## src/rtl/loop_buffer_ctrl.sv

```systemverilog
// Loop buffer controller: captures a short backward-branch loop from the fetch
// stream, then replays it from a local buffer while fetch is suppressed.
module loop_buffer_ctrl #(
   parameter int DEPTH          = 32,
   parameter int MAX_LOOP_BYTES = 128,
   localparam int AW            = $clog2(DEPTH)
) (
   input  logic          clk,
   input  logic          reset,
   input  logic          valid_in,
   input  logic [31:0]   curr_PC,
   input  logic [31:0]   instruction,
   input  logic [31:0]   immediate,
   input  logic          bubble_idex,
   input  logic          mispredict,
   output logic          block_signal,
   output logic          flush,
   output logic [31:0]   new_pc,
   output logic [31:0]   out_instruction,
   output logic          out_valid,
   output logic [AW:0]   loop_len,
   output logic [1:0]    dbg_state,
   output logic [AW-1:0] dbg_rd_ptr
);

   // Handshake: valid_in qualifies curr_PC/instruction/immediate with no backpressure;
   // out_valid qualifies out_instruction, and bubble_idex=1 holds it for another cycle.
   typedef enum logic [1:0] {TRACK = 2'd0, CAPTURE = 2'd1, ARM = 2'd2, REPLAY = 2'd3} state_t;

   localparam logic [6:0] OP_BRANCH = 7'b1100011;
   localparam logic [6:0] OP_JAL    = 7'b1101111;
   localparam logic [6:0] OP_JALR   = 7'b1100111;

   state_t        state;
   logic [31:0]   br_pc;
   logic [31:0]   tgt_pc;
   logic [AW-1:0] wr_ptr;
   logic [AW-1:0] rd_ptr;
   logic [AW-1:0] rd_next;
   logic [AW-1:0] rd_addr;
   logic [31:0]   buffer [DEPTH];
   logic [6:0]    opcode;
   logic [31:0]   neg_imm;
   logic [31:0]   exp_pc;
   logic          is_cf;
   logic          is_candidate;
   logic          cap_match;
   logic          cap_write;

   always_comb begin
      opcode       = instruction[6:0];
      neg_imm      = 32'd0 - immediate;
      is_cf        = (opcode == OP_BRANCH) || (opcode == OP_JAL) || (opcode == OP_JALR);
      is_candidate = valid_in && ((opcode == OP_BRANCH) || (opcode == OP_JAL)) && immediate[31]
                     && (neg_imm >= 32'd4) && (neg_imm <= 32'(MAX_LOOP_BYTES));
      exp_pc       = tgt_pc + {{(30-AW){1'b0}}, wr_ptr, 2'b00};
      cap_match    = (state == CAPTURE) && valid_in && !mispredict && (curr_PC == exp_pc);
      cap_write    = cap_match && ((curr_PC == br_pc) || !is_cf);
      rd_next      = (({1'b0, rd_ptr} + 1'b1) == loop_len) ? '0 : rd_ptr + 1'b1;
      // ARM primes entry 0; REPLAY prefetches the entry shown after the next advance.
      rd_addr      = (state == REPLAY) ? rd_next : '0;
   end

   assign flush      = (state == REPLAY) && mispredict;
   assign dbg_state  = state;
   assign dbg_rd_ptr = rd_ptr;

   always_ff @(posedge clk) begin
      if (cap_write) buffer[wr_ptr] <= instruction;
   end

   always_ff @(posedge clk or negedge reset) begin
      if (!reset) begin
         state           <= TRACK;
         br_pc           <= '0;
         tgt_pc          <= '0;
         wr_ptr          <= '0;
         rd_ptr          <= '0;
         loop_len        <= '0;
         new_pc          <= '0;
         out_instruction <= '0;
         block_signal    <= 1'b0;
         out_valid       <= 1'b0;
      end else begin
         case (state)
            TRACK: begin
               if (is_candidate && !mispredict) begin
                  br_pc  <= curr_PC;
                  tgt_pc <= curr_PC + immediate;
                  wr_ptr <= '0;
                  state  <= CAPTURE;
               end
            end
            CAPTURE: begin
               if (mispredict) begin
                  state <= TRACK;
               end else if (valid_in) begin
                  if (curr_PC != exp_pc) begin
                     state <= TRACK;
                  end else if (curr_PC == br_pc) begin
                     loop_len     <= {1'b0, wr_ptr} + 1'b1;
                     new_pc       <= br_pc + 32'd4;
                     block_signal <= 1'b1;
                     state        <= ARM;
                  end else if (is_cf) begin
                     state <= TRACK;
                  end else if (wr_ptr == AW'(DEPTH - 1)) begin
                     // Buffer full and the closing branch still not seen.
                     state <= TRACK;
                  end else begin
                     wr_ptr <= wr_ptr + 1'b1;
                  end
               end
            end
            ARM: begin
               if (mispredict) begin
                  block_signal <= 1'b0;
                  state        <= TRACK;
               end else begin
                  rd_ptr          <= '0;
                  out_instruction <= buffer[rd_addr];
                  out_valid       <= 1'b1;
                  state           <= REPLAY;
               end
            end
            REPLAY: begin
               if (mispredict) begin
                  block_signal <= 1'b0;
                  out_valid    <= 1'b0;
                  rd_ptr       <= '0;
                  state        <= TRACK;
               end else if (!bubble_idex) begin
                  rd_ptr          <= rd_next;
                  out_instruction <= buffer[rd_addr];
               end
            end
            default: state <= TRACK;
         endcase
      end
   end

endmodule

```

## config.mk

```make
export PLATFORM = ihp-sg13g2
export DESIGN_NAME = loop_buffer_ctrl
export DESIGN_NICKNAME = d
export VERILOG_FILES = /design/src/rtl/loop_buffer_ctrl.sv
export SDC_FILE = /design/constraint.sdc
export NUM_CORES = 2
export LEC_CHECK = 0
export BUFFER_PORTS_ARGS = -buffer_cell sg13g2_buf_2
export CELL_PAD_IN_SITES_DETAIL_PLACEMENT = 0
export CELL_PAD_IN_SITES_GLOBAL_PLACEMENT = 2
export CORE_MARGIN = 24
export CORE_UTILIZATION = 49
export CTS_CLUSTER_SIZE = 4
export DETAILED_ROUTE_END_ITERATION = 7
export GPL_ROUTABILITY_DRIVEN = 0
export PLACE_DENSITY_LB_ADDON = 0.1
export SLEW_MARGIN = 20
export SYNTH_ARGS = -nofsm -noshare
export SYNTH_HDL_FRONTEND = slang
export SYNTH_SLANG_ARGS = --single-unit
```

## constraint.sdc

```tcl
create_clock -name clk -period 4.8 [get_ports clk]
set_input_delay 0.24 -clock clk [delete_from_list [all_inputs] [get_ports clk]]
set_output_delay 0.24 -clock clk [all_outputs]
set_load 0.005 [all_outputs]
```

; Yosys cells after proc, flatten, opt, wreduce, memory -nomap -nowiden
; Memories as Yosys holds them, arrays and structs flattened.
; Index checks and enable logic that the tools add are counted.
[classes]
mux = 38
add_sub_neg = 8
bitwise_logic = 2
order_cmp = 2
n_reduce_logical = 28
n_eq_ne = 27
[ops]
columns = op, n
row1 = two-way mux 32 bit, 3
row2 = == test 32 bit, 2
row3 = one-hot mux 32 bit (2 select lines), 1
row4 = two-way mux 5 bit, 12
row5 = "adder 32 x 3 -> 32 bit, second input constant", 1
row6 = adder 32 bit, 1
row7 = adder 32 x 7 -> 32 bit, 1
row8 = "greater-or-equal comparator 32 x 3 -> 1 bit, second input constant", 1
row9 = "<= comparator 32 x 8 -> 1 bit, second input constant", 1
row10 = inequality test 32 bit, 1
row11 = "subtractor 1 x 32 -> 32 bit, first input constant", 1
row12 = "inequality test 2 bit, second input constant", 11
row13 = "== test 7 bit, second input constant", 3
row14 = one-hot mux 5 bit (2 select lines), 2
row15 = two-way mux 2 bit, 9
row16 = "adder 5 x 1 -> 6 bit, second input constant", 2
row17 = "adder 5 x 1 -> 5 bit, second input constant", 2
row18 = logical AND 1 bit, 10
row19 = two-way mux 1 bit, 8
row20 = one-hot mux 2 bit (4 select lines), 1
row21 = AND reduction 4 bit, 2
row22 = AND reduction 8 bit, 1
row23 = == test 6 bit, 1
row24 = "inequality test 3 bit, second input constant", 2
row25 = other kinds (16), 26
[totals]
inputBits = 101
output_inout_bits = 80
mem_count = 1
ram_bits = 1024
regBits = 148
elab_cells = 116
[memory_table]
columns = memory, words, word_bits, rd, rd_ports_with_merged_regs, wr, line_no
row1 = buffer, 32, 32, 1, 0, 1, 41  ; logic [31:0] buffer [DEPTH];

; Depth between registers and ports, before layout
[logic_depth]
depth_word = 9
depth_mapped = 19
mapped_depth_nobuf = 12

; Worst setup path after synthesis
; No wires, ideal clock.
[synth_path]
kind = flip-flop to flip-flop
start = register br_pc[5]
end = register new_pc[31]
t_required_ns = 4.678
period_less_slack_ns = 2.588
n_path_buf = 7
arrival_time_ns = 2.466
setup_slack_ns = 2.212
path_stages_with_launch = 20
setup_ns = 0.122
path_cell_list = dfrbpq_1 -> buf_8 -> and4_1 -> buf_8 -> and4_1 -> buf_8 -> and4_1 -> buf_8 -> nand4_1 -> nor2_2 -> and4_2 -> and2_2 -> buf_8 -> and3_2 -> buf_8 -> and4_1 -> buf_8 -> nand4_1 -> xnor2_1 -> mux2_1
[synth_via]
elab_chain_len = 2
elab_cells_between_ends = 3
classes_between = add/sub (1) / eq/ne (1) / reduce/logical (1)
[synth_lines]
columns = element, line_no
row1 = from (decl), 35  ; logic [31:0] br_pc;
row2 = from (signal assigned), 88  ; br_pc <= curr_PC;
row3 = "parallel branches: the longest is 2 deep, another holds adder 32 x 3 -> 32 bit", --
row4 = to (signal assigned), 102  ; new_pc <= br_pc + 32'd4;
row5 = to (decl), 18  ; output logic [31:0] new_pc,
; Several ways; the timed one is not identified.
; A chain may end at the register's enable or synchronous reset.

; Worst setup path after layout
[layout_path]
start = register tgt_pc[2]
end = memory buffer[13][9]
[layout_via]
elab_chain_len = 6
[layout_lines]
columns = element, line_no
row1 = from (decl), 36  ; logic [31:0] tgt_pc;
row2 = from (signal assigned), 89  ; tgt_pc <= curr_PC + immediate;
row3 = adder 32 x 7 -> 32 bit, 56  ; exp_pc = tgt_pc + {{(30-AW){1'b0}}, wr_ptr, 2'b00};
row4 = == test 32 bit, 57  ; cap_match = (state == CAPTURE) && valid_in && !mispredict && (curr_PC == exp_pc);
row5 = logical AND 1 bit, 57
row6 = logical AND 1 bit, 58  ; cap_write = cap_match && ((curr_PC == br_pc) || !is_cf);
row7 = two-way mux 1 bit, 69  ; if (cap_write) buffer[wr_ptr] <= instruction;
row8 = two-way mux 1 bit (not written as such), 69
row9 = to (decl), 41
; Every way passes these cells.

==> metrics.cfg <==
[run_status]
status=complete, but fails checks
violations=fanout limit

[final_layout]
mostFrequentLayoutCells=1,190 x mux2_1, 1,172 x dfrbpq_1, 1,024 x tiehi
syn_to_final_growth_pct=23.3
fin_nets=6703
fillers=10600
drive_gt1_share_pct=10.9
fin_cells=6627
final_common_cell=mux2_1
regArea_um2=57400
num_antenna_cells=0
multiInputGateArea_um2=44000

[logic_synthesis]
avgSynthCellArea_um2=22.0
yosys.area.top_type_share_pct=52.5
synth_area_leaders=dfrbpq_1 52%, mux2_1 20%, mux4_1 4.5%, buf_8 2.7%, buf_1 2.6%
yosysSeqAreaShare_pct=52.5
synth_top_cell_by_area=dfrbpq_1
synth.cell_area_um2=109000
synth-warning-count=1
yosysUniqueCellTypes=41
synthCells=4974
ys_ff_latch=1172

[die]
die_w_um=521
fp-row-count=124
die-area_um2=271000
nWellTaps=0
ioPinCount=181
core-area_um2=221000
initial_core_util_pct=49.4
floorplan.die.height_um=521

[power_and_ir_drop]
leakage_uw=6.45
p_per_area_nw_per_um2=229
peakVddDrop_uv=8170

[timing]
finalClockSkew_ns=0.0142
setup_violations=0
slew_viol_final=0
drv_fanout=1
post-route-period-util_pct=85.0
slew_headroom_pct=57.9
finalSetupTns_ns=0
max_freq_mhz=245
rsz0062_at_grt=false
hold_viol_final=0
worstMarginPinSlew_ns=1.06
fin_crit_ns=4.08

[detailed_routing]
drt_iter0_drc=1965
vias_per_cell=6.14
firstDrtPassIters=5
avgRoutedWirePerCell_um=37.9
routed_wl_mm=251
drcViolationCount=0
antenna_left=0
vias=40700

[clocking]
clock_latency_ns=0.44
clock_path_buffers=4
clock_sinks=1172
cts_setup_buffers=0
hold_buffers=30
clk_pin_slew_ns=0.02
cts_tree=built
htreeDepth=6
root_buffer=buf_16
cts_made_buffers=374
post_cts_resized=0

[worst_setup_path]
crit-reg2reg-launch=tgt_pc[2]$_DFFE_PN0P_
critical_path_class=flop to flop
worstPathMaxFanout=8
reg2reg_depth=15
timing.rr.end=buffer[13][9]$_DFFE_PP_
cp.arrival_ns=4.39
startpoint=tgt_pc[2]$_DFFE_PN0P_
ff2ff_setup_slack_ns=0.72
cp-start-kind=flop
worstSetupEndpoint=buffer[13][9]$_DFFE_PP_
cp_data_required_time_ns=5.11
cp-end-kind=flop

[placement]
portBuffers=180
post-place-cells=6192
dp_hpwl_mm=189

[global_route]
grt_start_max_net_pins=17
grt_pass1_wl_mm=360
track_usage_pct=11.7
grt_pass1_vias=43600
grt_overflow=0
antenna_found_initial=3

[job]
cap_violations=0

[hold_path]
hold_path_class=primary input to flop

## power breakdown
part	total (uW)	switching, uW	internal (uW)
clock network	16400	4290	12100
registers	13300	12.8	13300
logic	1250	857	388
## cells by family (layout without fill, tap and decap cells)
logic type             Yosys count  in the layout  share of synthesized area [%]
multiplexers                  1318           1318                           24.2
flip-flops                    1172           1172                           52.5
AND/OR/NAND/NOR                934            934                           7.82
buffers and inverters          736           1366                           7.32
AO/OA/AOI/OAI                  648            648                           6.02
XOR/XNOR                       165            165                           2.19
other                            1           1024                        0.00663
## state kept, by name (all words and copies together) (netlist names)
signal	count
loop_len	6
new_pc	32
out_valid	1
tgt_pc	32
dbg_state	2
wr_ptr	5
out_instruction	32
br_pc	32
block_signal	1
dbg_rd_ptr	5
buffer	1024
## cell usage after synthesis
cell type  instances
mux2_1          1190
dfrbpq_1        1172
buf_1            389
o21ai_1          307
nand2_1          228
a21oi_1          151
nor2_1           147
mux4_1           128
buf_8            125
xnor2_1          124
nand2b_1          98
inv_1             96
buf_2             95
nand3_1           94
a221oi_1          89
nor3_1            79
a22oi_1           76
nor2b_1           61
xor2_1            41
nand4_1           36
or2_1             33
and2_1            30
nor4_1            28
nor4_2            28
a21o_1            23
nand3b_1          19
buf_4             18
and3_1            17
buf_16            13
or3_1             12
and4_1             8
or4_1              8
and3_2             2
nor3_2             2
a21o_2             1
a21oi_2            1
and2_2             1
and4_2             1
nand2_2            1
nor2_2             1
tiehi              1
## worst min-delay path by stage
stage	startpoint	end	cells past startpoint
global route	curr_PC[22]	br_pc[22]$_DFFE_PN0P_	3
detailed placement	out_instruction[19]$_DFFE_PN0P_	out_instruction[19]$_DFFE_PN0P_	2
floorplan	out_instruction[21]$_DFFE_PN0P_	out_instruction[21]$_DFFE_PN0P_	2
global placement	out_instruction[11]$_DFFE_PN0P_	out_instruction[11]$_DFFE_PN0P_	2
finish	curr_PC[22]	br_pc[22]$_DFFE_PN0P_	3
CTS	curr_PC[22]	br_pc[22]$_DFFE_PN0P_	3
## worst max-delay path, cell delays in order (launching register included)
cell	delay (ns)
dfrbpq_1	0.23
a21o_2	0.14
a221oi_1	0.11
nor3_2	0.11
o21ai_1	0.10
a21oi_2	0.20
buf_1	0.21
nand4_1	0.25
o21ai_1	0.15
a221oi_1	0.10
nor4_1	0.19
nand4_1	0.50
buf_1	0.27
nor4_2	0.85
buf_4	0.37
mux2_1	0.18
## layout make-up
| class | instances | area share (%) |
|---|---|---|
| timing repair buffer | 869 | 5.48 |
| multi-input combinational | 3065 | 32.6 |
| tie | 1024 | 5.51 |
| clock buffer | 401 | 13.5 |
| inverter | 96 | 0.387 |
| sequential | 1172 | 42.5 |
## per-stage QoR
step | total power (uW) | util [%] | area [um^2] | hold WS (ns) | setup slack, ns
finish | 30900 | 61.0 | 135000 | 0.0791 | 0.719
global route | 31600 | 61.0 | 135000 | 0.00667 | 0.367
CTS | 30900 | 60.9 | 135000 | 0.000808 | 0.749
detailed placement | 14600 | 52.5 | 116000 | 0.276 | 0.749
global placement | 14600 | 52.5 | 116000 | 0.271 | 0.713
floorplan | 14100 | - | 117000 | 0.270 | 2.21
## metal layers
layer / up-vias / global-route usage, % / wire length (um)
Metal4: 11 / 0.0562 / 4430
Metal1: 20900 / - / -
Metal5: - / 0 / 116
Metal2: 19200 / 26.7 / 126000
Metal3: 589 / 20.7 / 121000
No activity file was read; power rests on OpenSTA's default activity.
